`src/rtl/tlu_event_framer_if.sv`:
```
// Stream bundle between the TLU master FIFO, the event framer and the
// 32-bit readout FIFO. The framer takes the master side: it pops the
// 16-bit source and drives the 32-bit output stream.
interface tlu_event_framer_if;
  // 16-bit first-word-fall-through source (TLU master FIFO)
  logic        SRC_EMPTY;
  logic [15:0] SRC_DATA;
  logic        SRC_READ;

  // 32-bit valid/ready output stream (readout FIFO)
  logic [31:0] OUT_DATA;
  logic        OUT_VALID;
  logic        OUT_READY;

  modport master (
    input  SRC_EMPTY,
    input  SRC_DATA,
    output SRC_READ,
    output OUT_DATA,
    output OUT_VALID,
    input  OUT_READY
  );

  modport slave (
    output SRC_EMPTY,
    output SRC_DATA,
    input  SRC_READ,
    input  OUT_DATA,
    input  OUT_VALID,
    output OUT_READY
  );
endinterface

```
`src/rtl/tlu_event_framer.sv`:
```
// TLU event framer: drains WORDS_PER_EVT 16-bit words per event from the TLU
// master FIFO and emits one header word plus WORDS_PER_EVT/2 packed 32-bit
// data words on a registered valid/ready stream. The header carries a
// free-running 16-bit event sequence number so software can spot drops.
module tlu_event_framer #(
  parameter logic [3:0] HEADER_ID     = 4'hC,
  parameter int         WORDS_PER_EVT = 8    // must be even and >= 2
) (
  input  logic                   BUS_CLK,
  input  logic                   RST,
  input  logic                   EN,
  tlu_event_framer_if.master     bus,
  output logic [15:0]            EVENT_CNT,
  output logic                   BUSY
);

  localparam int PAIRS  = WORDS_PER_EVT / 2;
  localparam int PAIR_W = (PAIRS > 1) ? $clog2(PAIRS) : 1;
  localparam logic [PAIR_W-1:0] LAST_PAIR = PAIR_W'(PAIRS - 1);

  typedef enum logic [2:0] {
    IDLE,
    HDR,
    RD_LO,
    RD_HI,
    SEND
  } state_t;

  state_t              state;
  state_t              state_next;

  logic [PAIR_W-1:0]   pair_cnt;
  logic [15:0]         lo_word;
  logic [15:0]         event_cnt;
  logic [31:0]         out_data;
  logic                out_valid;

  // Control strobes decoded from the current state and handshakes
  logic                pop;
  logic                load_hdr;
  logic                latch_lo;
  logic                load_data;
  logic                accept;
  logic                pair_done;
  logic                evt_done;

  // State register.
  // NOTE: reset here is synchronous (sampled on BUS_CLK) because RST is shared
  // with the upstream FIFO, which also resets on the clock edge.
  always_ff @(posedge BUS_CLK) begin
    if (RST) begin
      state <= IDLE;
    end else begin
      // NOTE: all clocked state uses non-blocking assignment so every register
      // samples pre-edge values regardless of process ordering.
      state <= state_next;
    end
  end

  // Next-state and control strobe decode.
  always_comb begin
    // NOTE: every output of this block gets a default first, so no path leaves
    // a signal unassigned and no latch is inferred.
    state_next = state;
    pop        = 1'b0;
    load_hdr   = 1'b0;
    latch_lo   = 1'b0;
    load_data  = 1'b0;
    accept     = 1'b0;
    pair_done  = 1'b0;
    evt_done   = 1'b0;

    case (state)
      IDLE: begin
        // EN only gates the start of an event; an event in flight always completes.
        if (EN && !bus.SRC_EMPTY) begin
          load_hdr   = 1'b1;
          state_next = HDR;
        end
      end

      HDR: begin
        // OUT_VALID is always set in HDR, so OUT_READY alone is the accept.
        if (bus.OUT_READY) begin
          accept     = 1'b1;
          state_next = RD_LO;
        end
      end

      RD_LO: begin
        if (!bus.SRC_EMPTY) begin
          pop        = 1'b1;
          latch_lo   = 1'b1;
          state_next = RD_HI;
        end
      end

      RD_HI: begin
        if (!bus.SRC_EMPTY) begin
          pop        = 1'b1;
          load_data  = 1'b1;
          state_next = SEND;
        end
      end

      SEND: begin
        if (bus.OUT_READY) begin
          accept    = 1'b1;
          pair_done = 1'b1;
          if (pair_cnt == LAST_PAIR) begin
            evt_done   = 1'b1;
            state_next = IDLE;
          end else begin
            state_next = RD_LO;
          end
        end
      end

      default: begin
        state_next = IDLE;
      end
    endcase
  end

  // Output word register, low-word holding register and counters.
  always_ff @(posedge BUS_CLK) begin
    if (RST) begin
      out_data  <= '0;
      out_valid <= 1'b0;
      lo_word   <= '0;
      pair_cnt  <= '0;
      event_cnt <= '0;
    end else begin
      if (load_hdr) begin
        // Header carries the sequence number of this event (pre-increment).
        out_data  <= {HEADER_ID, 12'h000, event_cnt};
        out_valid <= 1'b1;
      end

      if (latch_lo) begin
        lo_word <= bus.SRC_DATA;
      end

      if (load_data) begin
        // Low 16-bit word arrives first and lands in the low half.
        out_data  <= {bus.SRC_DATA, lo_word};
        out_valid <= 1'b1;
      end

      if (accept) begin
        out_valid <= 1'b0;
      end

      if (pair_done) begin
        if (evt_done) begin
          pair_cnt  <= '0;
          event_cnt <= event_cnt + 16'd1;  // wraps FFFF -> 0000
        end else begin
          pair_cnt  <= pair_cnt + 1'b1;
        end
      end
    end
  end

  // The pop is combinational against the FWFT source; reset masks it so the
  // shared-reset FIFO never sees a read while both sides are realigning.
  assign bus.SRC_READ  = pop && !RST;
  assign bus.OUT_DATA  = out_data;
  assign bus.OUT_VALID = out_valid;
  assign EVENT_CNT     = event_cnt;
  assign BUSY          = (state != IDLE);

endmodule

```
`src/flat_wrapper.sv`:
```
// flat-port wrapper written by rule: the top's interface ports become plain ports
module tlu_event_framer_flat 
#(
  parameter logic [3:0] HEADER_ID     = 4'hC,
  parameter int         WORDS_PER_EVT = 8                            
)
  (BUS_CLK, RST, EN, EVENT_CNT, BUSY, bus_SRC_EMPTY, bus_SRC_DATA, bus_SRC_READ, bus_OUT_DATA, bus_OUT_VALID, bus_OUT_READY);
  tlu_event_framer_if bus_i ();
  input  logic BUS_CLK;
  input  logic RST;
  input  logic EN;
  output logic [15:0] EVENT_CNT;
  output logic BUSY;
  input wire logic [$bits(bus_i.SRC_EMPTY)-1:0] bus_SRC_EMPTY;
  input wire logic [$bits(bus_i.SRC_DATA)-1:0] bus_SRC_DATA;
  output wire logic [$bits(bus_i.SRC_READ)-1:0] bus_SRC_READ;
  output wire logic [$bits(bus_i.OUT_DATA)-1:0] bus_OUT_DATA;
  output wire logic [$bits(bus_i.OUT_VALID)-1:0] bus_OUT_VALID;
  input wire logic [$bits(bus_i.OUT_READY)-1:0] bus_OUT_READY;
  assign bus_i.SRC_EMPTY = bus_SRC_EMPTY;
  assign bus_i.SRC_DATA = bus_SRC_DATA;
  assign bus_SRC_READ = bus_i.SRC_READ;
  assign bus_OUT_DATA = bus_i.OUT_DATA;
  assign bus_OUT_VALID = bus_i.OUT_VALID;
  assign bus_i.OUT_READY = bus_OUT_READY;
  tlu_event_framer #(.HEADER_ID(HEADER_ID), .WORDS_PER_EVT(WORDS_PER_EVT)) u_core (.BUS_CLK(BUS_CLK), .RST(RST), .EN(EN), .bus(bus_i), .EVENT_CNT(EVENT_CNT), .BUSY(BUSY));
endmodule
```
`config.mk`:
```
export PLATFORM = ihp-sg13g2
export DESIGN_NAME = tlu_event_framer_flat
export DESIGN_NICKNAME = d
export VERILOG_FILES = /design/src/rtl/tlu_event_framer_if.sv /design/src/rtl/tlu_event_framer.sv /design/src/flat_wrapper.sv
export SDC_FILE = /design/constraint.sdc
export NUM_CORES = 1
export LEC_CHECK = 0
export ABC_AREA = 0
export BUFFER_PORTS_ARGS = -buffer_cell sg13g2_buf_2
export CAP_MARGIN = 20
export CELL_PAD_IN_SITES_DETAIL_PLACEMENT = 0
export CELL_PAD_IN_SITES_GLOBAL_PLACEMENT = 1
export CORE_ASPECT_RATIO = 1.2
export CORE_MARGIN = 25
export CORE_UTILIZATION = 44
export DETAILED_ROUTE_END_ITERATION = 8
export PLACE_DENSITY = 0.83
export SYNTH_ARGS = -nofsm -noshare
export SYNTH_HDL_FRONTEND = slang
export SYNTH_SLANG_ARGS = --single-unit
```
`constraint.sdc`:
```
create_clock -name BUS_CLK -period 1.55 [get_ports BUS_CLK]
set_input_delay 0.2325 -clock BUS_CLK [delete_from_list [all_inputs] [get_ports BUS_CLK]]
set_output_delay 0.2325 -clock BUS_CLK [all_outputs]
set_load 0.1 [all_outputs]
```
==> flow_metrics.tcl, run 1 <==
set metrics [dict create \
    critPathMaxFanout 8 \
    synthToLayoutAreaGrowth_pct 26.2 \
    hold_buffers 0 \
    synth_cells 353 \
    fp-row-count 33 \
    multi_input_area_um2 2420 \
    via_count 2832 \
    ioPinCount 72 \
    final_hold_viol_count 0 \
    fp.coreArea_um2 13400 \
    dr.pass1.iters 4 \
    yosysSeqAreaShare_pct 55.8 \
    fin_crit_ns 1.42 \
    ys.flop_type "dfrbpq_1" \
    seqCellArea_um2 3430 \
    post_drt_wl_per_cell_um 22.7 \
    max_slew.worst_pin.slew_ns 0.361 \
    worstSetupPathType "register to primary output" \
    overflow 0 \
    endpoint_kind "primary output" \
    drc_errors 0 \
    r2r_start "u_core.state[1]" \
    rrSetupSlack_ns 0.29 \
    period_share_pct 91.8 \
    wl_um 12000 \
    cts_buffer_depth 2 \
    taps 0 \
    cts_root_buf "buf_4" \
    clk_latency_ns 0.34 \
    min_path_type "primary input to register" \
    drv_fanout 1 \
    relSlewSlack_pct 85.6 \
    grt_usage_pct 6.03 \
    nNetsFinal 542 \
    fp.dieW_um 158 \
    crit_required_ns 1.32 \
    slew_viol_final 0 \
    via_per_inst 5.35 \
    whs_path_depth 3 \
    antennaDiodeCount 0 \
    grt_pass1_vias 2970 \
    dr_wl_metal3_um 5310 \
    floorplan.initialDensity_pct 46.1 \
    cts_buffers 17 \
    port_buffers 71 \
    skew_ns 0.00671 \
    die-area_um2 28300 \
    violations "max-fanout violations" \
    synth_top_area_share_pct 55.8 \
    reg2reg_to "u_core.lo_word[2]" \
    min_to "u_core.lo_word[8]" \
    grt_first_pass_wirelength_um 18600 \
    antenna_left 0 \
    min-delay-start "bus_SRC_DATA[8]" \
    p_leak_nw 381 \
    yosysMostFrequentCell "dfrbpq_1" \
    clk_pin_slew_ns 0.04 \
    rsz0062_at_grt "false" \
    grt_max_degree 17 \
    setup_tns_ns 0 \
    fmax_mhz 703 \
    first_iter_violations 210 \
    finalSetupViolCount 0 \
    status "finished with violations" \
    yosysUniqueCellTypes 32 \
    yosys.area.top_type "dfrbpq_1" \
    syn_area_um2 6150 \
    power_density_nw_per_um2 514 \
    wl_metal4_um 164 \
    ir_drop_mv 5.28 \
    yosysWarningCount 1 \
    clock-sinks 70 \
    crit_start "u_core.state[0]" \
    maxCapViolCount 0 \
    synth_seq_cells 70 \
    gp_congestion 0.486 \
    cts_max_level 4 \
    drive_above_1_share_pct 17.6 \
    syn_area_per_cell_um2 17.4 \
    start_kind "register" \
    ys_top_cells_by_area "dfrbpq_1 (56%), a21oi_1 (8.4%), and3_1 (3.9%), o21ai_1 (3.8%), nor2_1 (3.3%)" \
    dp_hpwl_um 9530 \
    die_h_um 180 \
    metal2_length_um 6540 \
    total_power_w 0.00399 \
    fillers 759 \
    crit_arrival_ns 1.19 \
    antenna_found_initial 0 \
    reg2regPathDepth 5 \
    netlist_top_cells_count "dfrbpq_1 (70), a21oi_1 (57), nor2_1 (28)" \
    cts_tree "done" \
]
==> how the worst max path moves through the flow <==
stage | depth (start not counted) | end
final | 5 | BUSY
after global routing | 5 | BUSY
after CTS | 5 | BUSY
after detailed placement | 6 | u_core.bus.OUT_DATA[27]
after global placement | 6 | u_core.bus.OUT_DATA[26]
after floorplan | 4 | u_core.EVENT_CNT[15]
==> logic make-up (layout without fill, tap and decap cells) <==
| kind of cell | Yosys count | in the layout | synth area share [%] |
|---|---|---|---|
| flip-flops | 70 | 70 | 55.8 |
| other | 1 | 70 | 0.118 |
| XOR/XNOR | 9 | 9 | 2.12 |
| AND/OR/NAND/NOR | 133 | 133 | 20.4 |
| AO/OA/AOI/OAI | 100 | 100 | 15.3 |
| multiplexers | 5 | 5 | 1.48 |
| buffers and inverters | 35 | 142 | 4.84 |
==> layer usage <==
metal / track usage [%] / share of wire (%)
Metal2: 14.9 / 54
Metal3: 9.63 / 44
Metal4: 0.130 / 1.4
Metal5: 0 / 0
==> critical path, stage by stage (launching register included) <==
cell and delay (ns):
dfrbpq_1 0.24, nor3_2 0.14, buf_1 0.14, buf_2 0.14
inv_1 0.05, buf_4 0.14
==> placed cells by master (no fill, tap or decap), types with 5 or more instances in the layout <==
cell / instances
nor2b_1: 9
nand2_1: 25
buf_2: 71
a22oi_1: 16
tiehi: 70
a21oi_1: 57
xnor2_1: 6
dfrbpq_1: 70
buf_8: 16
nand3_1: 5
o21ai_1: 26
nand2b_1: 19
buf_1: 35
and3_1: 19
nor2_1: 28
inv_1: 18
mux2_1: 5
==> cell type report <==
cell class	instances	area share [%]
tie cells	70	6.55
clock buffers	17	5.05
inverters	8	0.561
flip-flops and latches	70	44.2
repair buffers	107	11.8
clock inverters	10	0.701
multi-input cells	247	31.2
==> through the flow <==
stage,worst slack [ns],hold slack [ns],utilization [%],cell area [um^2],cells
after floorplan,0.0861,0.285,-,6660,422
after global placement,0.281,0.284,54.7,7300,501
after detailed placement,0.272,0.279,54.7,7300,501
after CTS,0.0343,0.0569,58.1,7750,529
after global routing,0.0113,0.0450,58.1,7760,529
final,0.127,0.0705,58.1,7760,529
==> sequential cells by signal, summed over array words and instances (netlist names) <==
register              cells
u_core.bus.OUT_VALID      1
u_core.pair_cnt           2
u_core.bus.OUT_DATA      32
u_core.EVENT_CNT         16
u_core.lo_word           16
u_core.state              3
==> power by group <==
part / switching [W] / internal [W] / total (W)
clock: 0.000504 / 0.000797 / 0.00130
sequential: 0.00000936 / 0.00247 / 0.00248
combinational: 0.000153 / 0.0000589 / 0.000212
total: 0.000666 / 0.00333 / 0.00399
==> what timing repair did <==
| action | 4_1_cts | 5_1_grt |
|---|---|---|
| setup buffers | 1 | 0 |
| cloned | 0 | 0 |
| endpoints found under the setup margin | 1 | 1 |
| gates resized for setup | 0 | 2 |
| pin swaps | 1 | 0 |
Note: power is estimated with default switching activity, not from simulation.
==> run 2: changes to the inputs <==
Settings changed: CORE_MARGIN 25 to unset.
==> run 2 against run 1 <==
  * The run still ends with max-fanout violations unresolved
  * Die area fell by 17%
  * Final cell count rose by 0.76%
  * Fmax rose by 1.4%
  * Count of clock-buffer cells in the layout did not move
  * Core utilization fell by 0.084 points
  * Critical path depth fell by 1
  * Clock power barely moved
==> flow_metrics.tcl, run 2 (synthesized netlist as in run 1, its figures left out) <==
set metrics [dict create \
    grt_max_degree 17 \
    ioPinCount 72 \
    dr.pass1.iters 4 \
    total_power_w 0.00400 \
    nNetsFinal 546 \
    rsz0062_at_grt "false" \
    skew_ns 0.00351 \
    synthToLayoutAreaGrowth_pct 26.6 \
    min_to "u_core.lo_word[3]" \
    r2r_start "u_core.state[1]" \
    p_leak_nw 385 \
    taps 0 \
    critPathBufInv 3 \
    p_seq_share_pct 62.0 \
    clk_latency_ns 0.33 \
    port_buffers 71 \
    clock-sinks 70 \
    hold_buffers 0 \
    whs_path_depth 3 \
    relSlewSlack_pct 83.6 \
    min-delay-start "bus_SRC_DATA[3]" \
    power_frac_comb_pct 5.3 \
    cts_tree "done" \
    worstSetupPathType "register to primary output" \
    fmax_mhz 713 \
    wl_um 11500 \
    ir_drop_mv 5.48 \
    slew_viol_final 0 \
    postCtsResizedCells 0 \
    drv_fanout 1 \
    layout_common_cells "buf_2 (72), dfrbpq_1 (70), tiehi (70)" \
    gp_congestion 0.501 \
    clk_pin_slew_ns 0.03 \
    drive_above_1_share_pct 17.4 \
    crit_required_ns 1.32 \
    cts_buffers 17 \
    fp.dieW_um 143 \
    start_kind "register" \
    post_drt_wl_per_cell_um 21.6 \
    drc_errors 0 \
    power_density_nw_per_um2 514 \
    fp-row-count 33 \
    fp.coreArea_um2 13400 \
    cts_buffer_depth 2 \
    status "finished with violations" \
    grt_usage_pct 6.89 \
    rrSetupSlack_ns 0.26 \
    floorplan.initialDensity_pct 45.8 \
    fillers 753 \
    grt_pass1_vias 2957 \
    utilization_pct 58.0 \
    min_path_type "primary input to register" \
    antennaDiodeCount 0 \
    reg2reg_to "u_core.bus.OUT_DATA[28]" \
    postLayoutCellArea_um2 7790 \
    largest_register_ffs 32 \
    fin_crit_ns 1.40 \
    setup_tns_ns 0 \
    power.switching_w 0.000672 \
    seqCellArea_um2 3430 \
    crit_family "buffers and inverters" \
    via_count 2801 \
    maxCapViolCount 0 \
    critPathMaxFanout 8 \
    power.share.clock_pct 32.7 \
    crit_arrival_ns 1.17 \
    first_iter_violations 156 \
    overflow 0 \
    crit_chain "nor3_2, buf_1, inv_1, buf_2" \
    via_per_inst 5.26 \
    p_int_w 0.00333 \
    antenna_left 0 \
    violations "max-fanout violations" \
    grt_first_pass_wirelength_um 18000 \
    crit_slowest_cell "dfrbpq_1" \
    max_stage_delay_ns 0.23 \
    antenna_found_initial 0 \
    die_h_um 165 \
    final_hold_viol_count 0 \
    period_share_pct 90.5 \
    cts_root_buf "buf_4" \
    final_common_cell "buf_2" \
    reg2regPathDepth 6 \
    cts_max_level 4 \
    place_area_um2 7320 \
    endpoint_kind "primary output" \
    p_sw_share_pct 16.8 \
    multi_input_area_um2 2420 \
    finalSetupViolCount 0 \
    max_slew.worst_pin.slew_ns 0.411 \
    die-area_um2 23500 \
    dp_hpwl_um 9040 \
]
-- run 2: cell count changes in the layout (fill, tap and decap cells not counted) --
cell   change
buf_2      +1
buf_4      -1
buf_1      +4
-- run 2: repair_timing --
action                     CTS  global route
hold endpoints to repair     0             0
setup buffers                0             3
setup endpoints to repair    0             1
-- run 2: metal layers --
layer | track usage, % | wire, um | vias up | share of wire, %
Metal3 | 10.8 | 4800 | 27 | 42
Metal5 | 0 | 0 | - | 0
Metal2 | 17.5 | 6590 | 1212 | 57
Metal4 | 0 | 107 | 0 | 0.93
Metal1 | - | - | 1562 | -
-- run 2: how the worst max path moves through the flow --
stage                             start                       to  slack (ns)  depth (start not counted)
finish                  u_core.state[2]                     BUSY        0.15                          4
global route            u_core.state[2]                     BUSY        0.02                          4
CTS                     u_core.state[1]                     BUSY        0.03                          4
detailed placement      u_core.state[1]  u_core.bus.OUT_DATA[29]        0.24                          5
global placement        u_core.state[1]  u_core.bus.OUT_DATA[27]        0.29                          5
floorplan           u_core.EVENT_CNT[0]     u_core.EVENT_CNT[15]        0.09                          4
-- run 2: power groups by stage --
| stage | clock network [W] | registers, W | logic (W) |
|---|---|---|---|
| floorplan | 0 | 0.00253 | 0.000119 |
| global placement | 0 | 0.00250 | 0.000204 |
| detailed placement | 0 | 0.00250 | 0.000207 |
| global route | 0.00141 | 0.00248 | 0.000236 |
| CTS | 0.00134 | 0.00248 | 0.000208 |
| finish | 0.00131 | 0.00248 | 0.000213 |
-- run 2: worst min-delay path, cell delays in order --
cell and delay, ns:
buf_2 0.06, nand2_1 0.03, a21oi_1 0.05
-- run 2: area by class of cell --
type / instances / area share, %
inverters: 8 / 0.559
clock buffers: 17 / 5.03
tie cells: 70 / 6.53
flip-flops and latches: 70 / 44.0
clock inverters: 10 / 0.699
repair buffers: 111 / 12.0
multi-input cells: 247 / 31.1
-- run 2: through the flow --
stage	hold slack [ns]	setup slack, ns	std cells
detailed placement	0.284	0.242	503
CTS	0.0653	0.0343	530
finish	0.0792	0.148	533
floorplan	0.285	0.0861	422
global route	0.0409	0.0186	533
global placement	0.276	0.291	503
==> run 3: changes to the inputs <==
Settings changed: ABC_AREA 0 to 1, CORE_UTILIZATION 44 to 43, RECOVER_POWER set to 25.
==> run 3 against run 2 <==
  * The flow still finishes with violations (max-fanout violations)
  * Combinational power increased by 120%
  * Core utilization increased by 2.6 points
  * First-iteration DRC count up 15%
  * Register-to-register slack worse by 0.23 ns
  * Wire length grew 2.4%
  * Clock power is 3% higher
  * Largest cell class unchanged
  * Highest routed layer unchanged
==> flow_metrics.tcl, run 3 <==
set metrics [dict create \
    cts_max_level 4 \
    ys_top_cells_by_area "dfrbpq_1 (60%), a21oi_1 (6.9%), o21ai_1 (6.1%), nor2_1 (4.7%), inv_1 (4.1%)" \
    via_per_inst 5.15 \
    floorplan.initialDensity_pct 45.0 \
    gp_congestion 0.501 \
    overflow 0 \
    syn_area_per_cell_um2 16.5 \
    fp-row-count 32 \
    clock-sinks 70 \
    cts_buffer_depth 2 \
    synth_cells 345 \
    via_count 2889 \
    port_buffers 71 \
    fp.dieW_um 140 \
    rsz0062_at_grt "true" \
    hold_buffers 0 \
    grt_max_degree 17 \
    finalSetupViolCount 0 \
    place_area_um2 7010 \
    power_density_nw_per_um2 574 \
    yosysSeqAreaShare_pct 60.2 \
    relSlewSlack_pct 90.8 \
    clk_latency_ns 0.34 \
    synthToLayoutAreaGrowth_pct 34.8 \
    largest_register_ffs 32 \
    placed_cells 507 \
    slew_viol_final 0 \
    place_ws_ns 0.0343 \
    yosysMostFrequentCell "dfrbpq_1" \
    antenna_found_initial 0 \
    final_hold_viol_count 0 \
    drive_above_1_share_pct 19.1 \
    worstSetupPathType "register to register" \
    final_common_cell "buf_2" \
    synth_seq_cells 70 \
    r2r_start "u_core.state[0]" \
    cts_buffers 17 \
    post_drt_wl_per_cell_um 21.0 \
    antennaDiodeCount 0 \
    yosysWarningCount 1 \
    antenna_left 0 \
    maxCapViolCount 0 \
    fp.coreArea_um2 12700 \
    min_path_type "primary input to register" \
    ioPinCount 72 \
    final_cells 561 \
    die_h_um 161 \
    first_iter_violations 180 \
    cts_tree "done" \
    fin_crit_ns 1.52 \
    taps 0 \
    die-area_um2 22600 \
    grt_pass1_vias 2804 \
    fin_ws_ns 0.0268 \
    layout_common_cells "buf_2 (72), tiehi (70), buf_1 (66)" \
    ir_drop_mv 5.05 \
    fmax_mhz 657 \
    drv_fanout 1 \
    min-delay-start "RST" \
    total_power_w 0.00440 \
    yosysUniqueCellTypes 21 \
    synth_top_area_share_pct 60.2 \
    postLayoutCellArea_um2 7670 \
    dp_hpwl_um 9070 \
    netlist_top_cells_count "dfrbpq_1 (70), a21oi_1 (43), inv_1 (43)" \
    crit_start "u_core.state[0]" \
    clk_pin_slew_ns 0.03 \
    crit_required_ns 1.75 \
    max_slew.worst_pin.slew_ns 0.231 \
    status "finished with violations" \
    syn_area_um2 5690 \
    wl_um 11800 \
    nNetsFinal 569 \
    yosys.area.top_type "dfrbpq_1" \
    critPathMaxFanout 4 \
    endpoint_kind "register" \
    dr.pass1.iters 4 \
    skew_ns 0.00409 \
    grt_first_pass_wirelength_um 18000 \
    start_kind "register" \
    ys.flop_type "dfrbpq_1" \
    p_leak_nw 339 \
    cts_root_buf "buf_4" \
    grt_usage_pct 7.23 \
    violations "max-fanout violations" \
    drc_errors 0 \
    period_share_pct 98.3 \
    crit_arrival_ns 1.73 \
]
[run 3: cell types whose count changed in the layout (fill, tap and decap cells not counted), moves of 12 or more]
| cell | previous run | this run |
|---|---|---|
| and3_1 | 19 | 0 |
| inv_1 | 18 | 52 |
| o21ai_1 | 26 | 38 |
| nand2b_1 | 19 | 0 |
| a21oi_1 | 57 | 43 |
| nor3_1 | 4 | 23 |
| buf_1 | 39 | 66 |
[run 3: metrics by stage]
step	TNS (ns)	util (%)	hold slack, ns
floorplan	0	-	0.267
global placement	0	55.4	0.279
detailed placement	0	55.4	0.281
CTS	0	59.2	0.0633
global route	-0.418	60.6	0.0551
finish	0	60.6	0.0733
[run 3: path summary, 6_finish.rpt]
path,to,slack [ns],cells after the start
worst max-delay path,u_core.pair_cnt[0],0.03,17
worst min-delay path,u_core.state[1],0.07,2
worst max register to register,u_core.pair_cnt[0],0.03,17
worst min register to register,u_core.lo_word[3],0.29,2
[run 3: repair_timing]
action | 4_1_cts | 5_1_grt
endpoints found under the setup margin | 0 | 4
resized for setup | 0 | 7
setup buffers | 0 | 22
[run 3: report_power, final]
| part | total (W) | switching (W) | internal (W) |
|---|---|---|---|
| clock | 0.00135 | 0.000513 | 0.000833 |
| combinational | 0.000473 | 0.000350 | 0.000123 |
| sequential | 0.00258 | 0.0000283 | 0.00255 |
| total | 0.00440 | 0.000892 | 0.00351 |
[run 3: cells by family (layout without fill, tap and decap cells)]
| family | count (synthesis) | in the layout | synth area share (%) |
|---|---|---|---|
| simple gates | 110 | 110 | 15.9 |
| compound gates | 101 | 101 | 17.0 |
| flops | 70 | 70 | 60.2 |
| buf+inv | 63 | 210 | 6.72 |
| other cells | 1 | 70 | 0.127 |
[run 3: area by class of cell]
class / instances / area [um^2]
clock inverter: 10 / 54.4
multi-input combinational: 211 / 1890
sequential: 70 / 3440
inverter: 45 / 258
fill: 720 / 4980
tie: 70 / 508
timing repair buffer: 133 / 1100
clock buffer: 22 / 428
[run 3: worst max-delay path, stage by stage (launching register included)]
cell and delay, ns:
dfrbpq_2 0.21, inv_4 0.04, nand3_1 0.13, nor2_2 0.12, buf_1 0.09, buf_1 0.07
buf_1 0.07, buf_1 0.07, buf_1 0.06, buf_1 0.06, buf_1 0.06, buf_1 0.07
buf_1 0.06, buf_1 0.06, buf_1 0.06, buf_1 0.06, nor2_1 0.03, nor3_1 0.08
[run 3: routing by layer]
| metal | vias to the layer above | GRT usage (%) | wire (um) | share of wire, % |
|---|---|---|---|---|
| Metal4 | 0 | 0 | 349 | 3.0 |
| Metal5 | - | 0 | 0 | 0 |
| Metal3 | 60 | 10.6 | 4740 | 40 |
| Metal2 | 1261 | 19.3 | 6690 | 57 |
| Metal1 | 1568 | - | - | - |
